File: config.mk
export PLATFORM = ihp-sg13g2
export DESIGN_NAME = exe_stage_mc
export DESIGN_NICKNAME = d
export VERILOG_FILES = /design/src/rtl/exe_pkg.sv /design/src/rtl/exe_mul_iter.sv /design/src/rtl/exe_stage_mc.sv
export SDC_FILE = /design/constraint.sdc
export NUM_CORES = 2
export LEC_CHECK = 0
export ABC_AREA = 1
export BUFFER_PORTS_ARGS = -buffer_cell sg13g2_buf_1
export CORE_MARGIN = 25
export CORE_UTILIZATION = 45
export DETAILED_ROUTE_END_ITERATION = 8
export PLACE_DENSITY = 0.63
export SLEW_MARGIN = 20
export SYNTH_ARGS = -nofsm -noshare
export SYNTH_HDL_FRONTEND = slang
export SYNTH_HIERARCHICAL = 1
export SYNTH_SLANG_ARGS = --single-unit
File: constraint.sdc
create_clock -name clk -period 6.35 [get_ports clk]
set_clock_uncertainty 0.05 [all_clocks]
set_input_delay 1.905 -clock clk [delete_from_list [all_inputs] [get_ports clk]]
set_output_delay 1.905 -clock clk [all_outputs]
set_load 0.01 [all_outputs]
File: src/rtl/exe_pkg.sv
// exe_pkg: shared constants for the exe_stage_mc execute stage.
// Opcodes, shift kinds, forwarding selects, flag indices, MUL FSM states.
package exe_pkg;

    localparam logic [3:0] OP_MOV = 4'b0001;
    localparam logic [3:0] OP_ADD = 4'b0010;
    localparam logic [3:0] OP_ADC = 4'b0011;
    localparam logic [3:0] OP_SUB = 4'b0100;
    localparam logic [3:0] OP_SBC = 4'b0101;
    localparam logic [3:0] OP_AND = 4'b0110;
    localparam logic [3:0] OP_ORR = 4'b0111;
    localparam logic [3:0] OP_EOR = 4'b1000;
    localparam logic [3:0] OP_MVN = 4'b1001;

    localparam logic [1:0] SH_LSL = 2'b00;
    localparam logic [1:0] SH_LSR = 2'b01;
    localparam logic [1:0] SH_ASR = 2'b10;
    localparam logic [1:0] SH_ROR = 2'b11;

    localparam logic [1:0] FWD_REG  = 2'b00;
    localparam logic [1:0] FWD_MEM  = 2'b01;
    localparam logic [1:0] FWD_WB   = 2'b10;
    localparam logic [1:0] FWD_REG2 = 2'b11;

    localparam int SR_N = 3;
    localparam int SR_Z = 2;
    localparam int SR_C = 1;
    localparam int SR_V = 0;

    typedef enum logic [1:0] {
        ST_IDLE = 2'd0,
        ST_ITER = 2'd1,
        ST_DONE = 2'd2
    } mul_state_e;

endpackage

File: src/rtl/exe_mul_iter.sv
// exe_mul_iter: iterative radix-2^MUL_BITS shift-add multiplier.
// start_i retires the first digit; done_o marks the final digit's cycle.
module exe_mul_iter #(
    parameter int DATA_W   = 32,
    parameter int MUL_BITS = 2
) (
    input  logic              clk_i,
    input  logic              rst_i,
    input  logic              start_i,
    input  logic              abort_i,
    input  logic [DATA_W-1:0] a_i,
    input  logic [DATA_W-1:0] b_i,
    output logic              busy_o,
    output logic              done_o,
    output logic [DATA_W-1:0] prod_o
);

    localparam int STEPS = DATA_W / MUL_BITS;
    localparam int CNT_W = $clog2(STEPS + 1);

    logic              busy_q;
    logic [CNT_W-1:0]  cnt_q;
    logic [DATA_W-1:0] acc_q;
    logic [DATA_W-1:0] mcand_q;
    logic [DATA_W-1:0] mplier_q;

    function automatic logic [DATA_W-1:0] digit(
        input logic [DATA_W-1:0]   m,
        input logic [MUL_BITS-1:0] d
    );
        logic [DATA_W-1:0] r;
        r = '0;
        for (int i = 0; i < MUL_BITS; i++)
            if (d[i]) r = r + (m << i);
        return r;
    endfunction

    always_ff @(posedge clk_i or posedge rst_i) begin
        if (rst_i) begin
            busy_q   <= 1'b0;
            cnt_q    <= '0;
            acc_q    <= '0;
            mcand_q  <= '0;
            mplier_q <= '0;
        end else if (abort_i) begin
            busy_q <= 1'b0;
            cnt_q  <= '0;
        end else if (start_i) begin
            acc_q    <= digit(a_i, b_i[MUL_BITS-1:0]);
            mcand_q  <= a_i << MUL_BITS;
            mplier_q <= b_i >> MUL_BITS;
            cnt_q    <= CNT_W'(STEPS - 1);
            busy_q   <= (STEPS > 1);
        end else if (busy_q) begin
            acc_q    <= acc_q + digit(mcand_q, mplier_q[MUL_BITS-1:0]);
            mcand_q  <= mcand_q << MUL_BITS;
            mplier_q <= mplier_q >> MUL_BITS;
            cnt_q    <= cnt_q - CNT_W'(1);
            busy_q   <= (cnt_q != CNT_W'(1));
        end
    end

    assign busy_o = busy_q;
    assign done_o = busy_q & (cnt_q == CNT_W'(1));
    assign prod_o = acc_q;

endmodule

File: src/rtl/exe_stage_mc.sv
// exe_stage_mc: registered ARM-subset execute stage with iterative MUL.
// Define EXE_FWD_EN to enable the MEM/WB operand forwarding muxes.
module exe_stage_mc
    import exe_pkg::*;
#(
    parameter int DATA_W   = 32,
    parameter int IMM_W    = 24,
    parameter int REG_W    = 4,
    parameter int MUL_BITS = 2,
    parameter int BR_SHIFT = 2
) (
    input  logic              clk,
    input  logic              rst,
    input  logic              in_valid,
    output logic              in_ready,
    input  logic              flush,
    input  logic [DATA_W-1:0] pc_in,
    input  logic [IMM_W-1:0]  signed_immediate,
    input  logic [3:0]        EX_command,
    input  logic              is_mul,
    input  logic              S_in,
    input  logic [3:0]        SR_in,
    input  logic [11:0]       shifter_operand,
    input  logic [REG_W-1:0]  dst_in,
    input  logic              mem_read_in,
    input  logic              mem_write_in,
    input  logic              imm,
    input  logic              WB_en_in,
    input  logic              B_in,
    input  logic [DATA_W-1:0] val_Rn_in,
    input  logic [DATA_W-1:0] val_Rm_in,
    input  logic [1:0]        sel_src1,
    input  logic [1:0]        sel_src2,
    input  logic [DATA_W-1:0] MEM_stage_val,
    input  logic [DATA_W-1:0] WB_stage_val,
    input  logic              out_ready,
    output logic              out_valid,
    output logic [REG_W-1:0]  dst_out,
    output logic [3:0]        SR_out,
    output logic              SR_update,
    output logic [DATA_W-1:0] ALU_res,
    output logic [DATA_W-1:0] val_Rm_out,
    output logic [DATA_W-1:0] branch_address,
    output logic [DATA_W-1:0] pc_out,
    output logic              mem_read_out,
    output logic              mem_write_out,
    output logic              WB_en_out,
    output logic              B_out,
    output logic              mul_busy
);

    localparam int STEPS = DATA_W / MUL_BITS;

    logic [DATA_W-1:0] op1, op2, val2, alu_res, br_addr;
    logic [DATA_W-1:0] b_op, mul_prod;
    logic [DATA_W:0]   sum;
    logic [31:0]       rot_amt, sh_amt;
    logic [3:0]        alu_sr, mul_sr;
    logic              arith, ci, alu_c, alu_v, alu_def;
    logic              accept, out_free, load_alu, load_mul;
    logic              mul_start, mul_abort, mul_done, mul_run;
    mul_state_e        state_q, state_d;
    logic              out_valid_q, out_valid_d;

    logic [DATA_W-1:0] res_q, rm_q, br_q, pc_q;
    logic [REG_W-1:0]  dst_q;
    logic [3:0]        sr_q;
    logic              mr_q, mw_q, wb_q, b_q, s_q;

    logic [DATA_W-1:0] m_rm_q, m_br_q, m_pc_q;
    logic [REG_W-1:0]  m_dst_q;
    logic [1:0]        m_cv_q;
    logic              m_mr_q, m_mw_q, m_wb_q, m_b_q, m_s_q;

`ifdef EXE_FWD_EN
    always_comb begin
        unique case (sel_src1)
            FWD_MEM: op1 = MEM_stage_val;
            FWD_WB:  op1 = WB_stage_val;
            default: op1 = val_Rn_in;
        endcase
        unique case (sel_src2)
            FWD_MEM: op2 = MEM_stage_val;
            FWD_WB:  op2 = WB_stage_val;
            default: op2 = val_Rm_in;
        endcase
    end
`else
    logic unused_fwd;
    assign unused_fwd = ^{sel_src1, sel_src2, MEM_stage_val, WB_stage_val};
    assign op1 = val_Rn_in;
    assign op2 = val_Rm_in;
`endif

    function automatic logic [DATA_W-1:0] ror(
        input logic [DATA_W-1:0] x,
        input logic [31:0]       s
    );
        return (x >> s) | (x << (32'(DATA_W) - s));
    endfunction

    always_comb begin
        rot_amt = (32'(shifter_operand[11:8]) << 1) % 32'(DATA_W);
        sh_amt  = 32'(shifter_operand[11:7]) % 32'(DATA_W);
        val2    = '0;
        if (mem_read_in | mem_write_in) begin
            val2 = DATA_W'(shifter_operand);
        end else if (imm) begin
            val2 = ror(DATA_W'(shifter_operand[7:0]), rot_amt);
        end else begin
            unique case (shifter_operand[6:5])
                SH_LSL:  val2 = op2 << sh_amt;
                SH_LSR:  val2 = op2 >> sh_amt;
                SH_ASR:  val2 = $unsigned($signed(op2) >>> sh_amt);
                default: val2 = ror(op2, sh_amt);
            endcase
        end
    end

    // Subtraction is op1 + ~val2 + carry-in, so C means "no borrow".
    always_comb begin
        arith   = 1'b0;
        b_op    = val2;
        ci      = 1'b0;
        alu_def = 1'b1;
        alu_res = '0;
        unique case (EX_command)
            OP_ADD: arith = 1'b1;
            OP_ADC: begin arith = 1'b1; ci = SR_in[SR_C]; end
            OP_SUB: begin arith = 1'b1; b_op = ~val2; ci = 1'b1; end
            OP_SBC: begin arith = 1'b1; b_op = ~val2; ci = SR_in[SR_C]; end
            default: ;
        endcase
        sum   = {1'b0, op1} + {1'b0, b_op} + {{DATA_W{1'b0}}, ci};
        alu_c = SR_in[SR_C];
        alu_v = SR_in[SR_V];
        unique case (EX_command)
            OP_MOV: alu_res = val2;
            OP_MVN: alu_res = ~val2;
            OP_AND: alu_res = op1 & val2;
            OP_ORR: alu_res = op1 | val2;
            OP_EOR: alu_res = op1 ^ val2;
            OP_ADD, OP_ADC, OP_SUB, OP_SBC: alu_res = sum[DATA_W-1:0];
            default: alu_def = 1'b0;
        endcase
        if (arith) begin
            alu_c = sum[DATA_W];
            alu_v = (op1[DATA_W-1] == b_op[DATA_W-1]) &
                    (alu_res[DATA_W-1] != op1[DATA_W-1]);
        end
        if (alu_def)
            alu_sr = {alu_res[DATA_W-1], alu_res == '0, alu_c, alu_v};
        else
            alu_sr = SR_in;
    end

    assign br_addr  = pc_in + (DATA_W'($signed(signed_immediate)) << BR_SHIFT);
    assign mul_busy = (state_q != ST_IDLE) | mul_run;
    assign out_free = !out_valid_q | out_ready;
    assign in_ready = !mul_busy & out_free;
    assign accept   = in_valid & in_ready & !flush;
    assign load_alu = accept & !is_mul;
    assign load_mul = (state_q == ST_DONE) & !flush & out_free;
    assign mul_sr   = {mul_prod[DATA_W-1], mul_prod == '0, m_cv_q};

    exe_mul_iter #(
        .DATA_W  (DATA_W),
        .MUL_BITS(MUL_BITS)
    ) u_mul (
        .clk_i  (clk),
        .rst_i  (rst),
        .start_i(mul_start),
        .abort_i(mul_abort),
        .a_i    (op1),
        .b_i    (op2),
        .busy_o (mul_run),
        .done_o (mul_done),
        .prod_o (mul_prod)
    );

    always_comb begin
        state_d   = state_q;
        mul_start = 1'b0;
        mul_abort = 1'b0;
        unique case (state_q)
            ST_IDLE: if (accept & is_mul) begin
                mul_start = 1'b1;
                state_d   = (STEPS == 1) ? ST_DONE : ST_ITER;
            end
            ST_ITER: if (flush) begin
                mul_abort = 1'b1;
                state_d   = ST_IDLE;
            end else if (mul_done) begin
                state_d = ST_DONE;
            end
            ST_DONE: if (flush | out_free) begin
                mul_abort = flush;
                state_d   = ST_IDLE;
            end
            default: state_d = ST_IDLE;
        endcase
    end

    always_comb begin
        if (flush)
            out_valid_d = 1'b0;
        else if (load_alu | load_mul)
            out_valid_d = 1'b1;
        else if (out_ready)
            out_valid_d = 1'b0;
        else
            out_valid_d = out_valid_q;
    end

    always_ff @(posedge clk or posedge rst) begin
        if (rst) begin
            state_q     <= ST_IDLE;
            out_valid_q <= 1'b0;
        end else begin
            state_q     <= state_d;
            out_valid_q <= out_valid_d;
        end
    end

    always_ff @(posedge clk or posedge rst) begin
        if (rst) begin
            m_rm_q  <= '0;
            m_br_q  <= '0;
            m_pc_q  <= '0;
            m_dst_q <= '0;
            m_cv_q  <= '0;
            m_mr_q  <= 1'b0;
            m_mw_q  <= 1'b0;
            m_wb_q  <= 1'b0;
            m_b_q   <= 1'b0;
            m_s_q   <= 1'b0;
        end else if (mul_start) begin
            m_rm_q  <= op2;
            m_br_q  <= br_addr;
            m_pc_q  <= pc_in;
            m_dst_q <= dst_in;
            m_cv_q  <= SR_in[SR_C:SR_V];
            m_mr_q  <= mem_read_in;
            m_mw_q  <= mem_write_in;
            m_wb_q  <= WB_en_in;
            m_b_q   <= B_in;
            m_s_q   <= S_in;
        end
    end

    always_ff @(posedge clk or posedge rst) begin
        if (rst) begin
            res_q <= '0;
            rm_q  <= '0;
            br_q  <= '0;
            pc_q  <= '0;
            dst_q <= '0;
            sr_q  <= '0;
            mr_q  <= 1'b0;
            mw_q  <= 1'b0;
            wb_q  <= 1'b0;
            b_q   <= 1'b0;
            s_q   <= 1'b0;
        end else if (load_alu) begin
            res_q <= alu_res;
            rm_q  <= op2;
            br_q  <= br_addr;
            pc_q  <= pc_in;
            dst_q <= dst_in;
            sr_q  <= alu_sr;
            mr_q  <= mem_read_in;
            mw_q  <= mem_write_in;
            wb_q  <= WB_en_in;
            b_q   <= B_in;
            s_q   <= S_in;
        end else if (load_mul) begin
            res_q <= mul_prod;
            rm_q  <= m_rm_q;
            br_q  <= m_br_q;
            pc_q  <= m_pc_q;
            dst_q <= m_dst_q;
            sr_q  <= mul_sr;
            mr_q  <= m_mr_q;
            mw_q  <= m_mw_q;
            wb_q  <= m_wb_q;
            b_q   <= m_b_q;
            s_q   <= m_s_q;
        end
    end

    assign out_valid      = out_valid_q;
    assign ALU_res        = res_q;
    assign val_Rm_out     = rm_q;
    assign branch_address = br_q;
    assign pc_out         = pc_q;
    assign dst_out        = dst_q;
    assign SR_out         = sr_q;
    assign SR_update      = s_q & out_valid_q;
    assign mem_read_out   = mr_q;
    assign mem_write_out  = mw_q;
    assign WB_en_out      = wb_q;
    assign B_out          = b_q;

endmodule

==> results.md <==
- Fin. max-slew vios: 0
- Critical path peak fanout: 7
- Die X: 397 um
- FP Rows: about 90
- Clock sink count: approximately 350
- Die area: roughly 0.16 sq mm
- Well tap count: 0
- Top-Level Pins: ~370
- Setup WS post-layout: 0.425 ns
- # DRC: 0
- Min-delay src: ALU_res[22]$_DFFE_PP0P_
- Routed Antenna Nets: 0
- Gr ovfl total: 0
- Synth unique cells: 40
- Hold Violations, Final: 0
- Yosys warning count: 4
- Post-synthesis sequential area ratio: 31.2%
- Post-synthesis cell count: between 4000 and 5000
- Worst-skew pair later-pin latency: ~0.29 ns
- Routed WL: 153 mm
- Peak supply drop: ~6200 uV
- Max Cap Violations: 0
- Reg2reg path depth: 38
- Worst-Margin Slew: 0.660 ns
- Slew HR: approximately three quarters
- Register Area: about 0.017 sq mm
- Mapped Area: about 0.054 sq mm
- Hold Path End: ALU_res[22]$_DFFE_PP0P_
- Placeable Area: 0.119 sq mm
- First drt pass iteration count: 5
- Post-Layout Cell Count: between 4000 and 5000
- Slowest cell on crit path: nor4_1
- Top_reg_cell synth: dfrbpq_1
- WL/cell: ~31 um
- CP bufs+invs: 4
- DRT iter0 DRCs: between 2000 and 3000
- Setup TNS: 0 ns
- Crit path launch type: primary input
- Area of the multi-input gates: between 0.03 and 0.04 sq mm
- CP Capture Type: register
- Share of cells above drive strength 1: around 7%
- Antenna violations before repair: 2
- Syn avg cell area: between 10 and 15 sq um
- LEAKAGE: 4.03 uW
- FILL cells: around 7500
- Clk slew on worst S/H paths: 0.03 ns
- Final Power: between 10000 and 15000 uW
- Worst EP arrival: a little over 6 ns
- Crit Path Category: in2reg
- Hold crit path type: reg2reg
- Ant diodes: 0
- Vias per cell: between 6 and 7
- Worst slack, placed: about 0.11 ns
- Worst r2r src: u_mul/mplier_q[0]$_DFFE_PP0P_
- Total GRT Usage: approximately 12%
- Placed Cells: 4800
- Reg2reg setup slack: 2.52 ns
- First-pass GRT wire length: approximately 220 mm
- Origin of the worst setup path: shifter_operand[7]
- Post-synthesis register bit count: 345
- Buffers on Ports: ~300
- RePlAce Congestion: between 0.6 and 0.7
- Via count: approximately 32000
- Worst EP required: 6.47 ns
- Final Cycle Share: 93.3%
- Fin crit period: between 5 and 6 ns
- Mapped Nets: approximately 4600
- Power Dens Cells: ~190 mW/mm^2
- Worst R2R End: u_mul/prod_o[31]$_DFFE_PP0P_
- Max-fanout violation count: 0
- Num CTS Buffers: 53
- Post-CTS Hold Buffers: 0
- Number of global-route vias before repair: slightly above 30000
- Delay of the slowest critical-path stage: around 0.24 ns
- DIE HEIGHT: between 300 and 400 um
- Final net count: a little over 5000
- CTS tree: done
- Outcome: finished, final reports clean
- Largest net degree at the start of global routing: 9
- Hpwl dp: ~130 mm
- CTS H-tree depth: 3
- Final setup vio count: 0
- Delay-heaviest family, CP: simple AND/OR/NAND/NOR gates
- Hold Path Depth: 2
- WHS: 0.234 ns
- CTS Buffer Depth: 3
- Syn-to-layout area delta: 7.73%
- Max frequency: between 150 and 200 MHz
- Root Buffer Master: buf_16
- Starting density of the core: between 40% and 50%
sequential cells by signal, indices dropped and copies added, names as in the netlist, 2 cells and up:
signal and count:
m_rm_q 32, ALU_res 32, state_q 2, u_mul/mplier_q 30
u_mul/mcand_q 30, m_pc_q 30, m_cv_q 2, dst_out 4
branch_address 32, pc_out 30, val_Rm_out 32, SR_out 4
m_br_q 32, u_mul/prod_o 32, m_dst_q 4, u_mul/cnt_q 5
cell usage in the layout (no fill, tap or decap), types with 2 or more instances in the layout:
cell and count:
a22oi_1 147, nor2b_1 40, nand2b_2 7, nor4_1 13, nand2_2 127, a21o_1 58, and2_1 21, dfrbpq_1 345
nand3b_1 16, mux2_1 75, nor3_1 26, inv_4 11, nor2b_2 4, o21ai_1 498, xnor2_1 138, buf_16 57
inv_1 432, or2_1 9, buf_4 3, a221oi_1 87, nor2_1 410, xor2_1 26, buf_1 717, a21oi_1 431
nand2b_1 77, nand4_1 10, nand2_1 717, buf_2 25, mux2_2 3, nand3_1 240, buf_8 9, nor2_2 33
inv_2 27, and3_1 2, a21oi_2 23
Yosys cell counts (all sizes together), types with 10 or more instances:
cell type | number | share of area (%)
nor3 | 27 | 0.47
and2 | 21 | 0.35
or2 | 10 | 0.17
buf | 278 | 7.6
dfrbpq | 345 | 31
nand2b | 84 | 1.5
xnor2 | 138 | 3.7
nand2 | 844 | 12
xor2 | 26 | 0.70
a21oi | 454 | 7.8
mux2 | 78 | 2.6
nand3b | 16 | 0.37
inv | 470 | 5.0
a21o | 59 | 1.4
o21ai | 498 | 8.3
nor2 | 443 | 6.1
nand3 | 240 | 4.0
a22oi | 147 | 2.9
nor4 | 13 | 0.26
a221oi | 87 | 2.3
nor2b | 44 | 0.76
nand4 | 10 | 0.20
power by group:
part / total, uW / switching, uW / internal (uW)
sequential: 4790 / 436 / 4350
clock: 2010 / 692 / 1320
combinational: 4220 / 2590 / 1630
total: 11000 / 3720 / 7300
kinds of logic (layout without fill, tap and decap cells):
family	after synthesis	count (layout)	synth area share, %
AO/OA/AOI/OAI	1245	1245	22.8
XOR/XNOR	164	164	4.39
buffers and inverters	748	1282	12.5
flip-flops	345	345	31.2
multiplexers	78	78	2.62
AND/OR/NAND/NOR	1755	1755	26.5
per-layer routing:
| layer | routed length [um] | track usage [%] | part of all wire, % |
|---|---|---|---|
| Metal5 | 629 | 0.0683 | 0.41 |
| Metal4 | 10400 | 0.812 | 6.8 |
| Metal3 | 69100 | 19.9 | 45 |
| Metal2 | 73000 | 28.7 | 48 |
layout make-up:
cell class | count | share of cell area (%)
Clock inverter | 1 | 0.0186
Timing Repair Buffer | 753 | 9.70
Clock buffer | 58 | 4.47
Multi-Input combinational cell | 3242 | 52.3
Inverter | 470 | 4.61
Sequential cell | 345 | 28.9
tightest hold or removal path, cell delays in order, from the launching register on:
cell and delay, ns:
dfrbpq_1 0.17, nand2_1 0.04, o21ai_1 0.04
worst max path at each step:
stage               cells past startpoint                     end  slack (ns)
finish                                 45   SR_out[2]$_DFFE_PP0P_        0.43
global route                           51   SR_out[2]$_DFFE_PP0P_       -0.01
CTS                                    49   SR_out[2]$_DFFE_PP0P_        0.44
detailed placement                     49   SR_out[2]$_DFFE_PP0P_        0.11
global placement                       49   SR_out[2]$_DFFE_PP0P_        0.14
floorplan                               1  ALU_res[0]$_DFFE_PP0P_        0.01
repair_timing:
action                     CTS  global route
gates resized for setup      0             5
setup buffers                0            10
setup endpoints to repair    0             1
through the flow:
| step | util (%) | cell area [sq um] |
|---|---|---|
| finish | 49.0 | 58400 |
| global route | 49.0 | 58400 |
| CTS | 48.9 | 58300 |
| detailed placement | 46.7 | 55700 |
| global placement | 46.7 | 55700 |
| floorplan | - | 54200 |
Power figures use the tool's default switching activity.
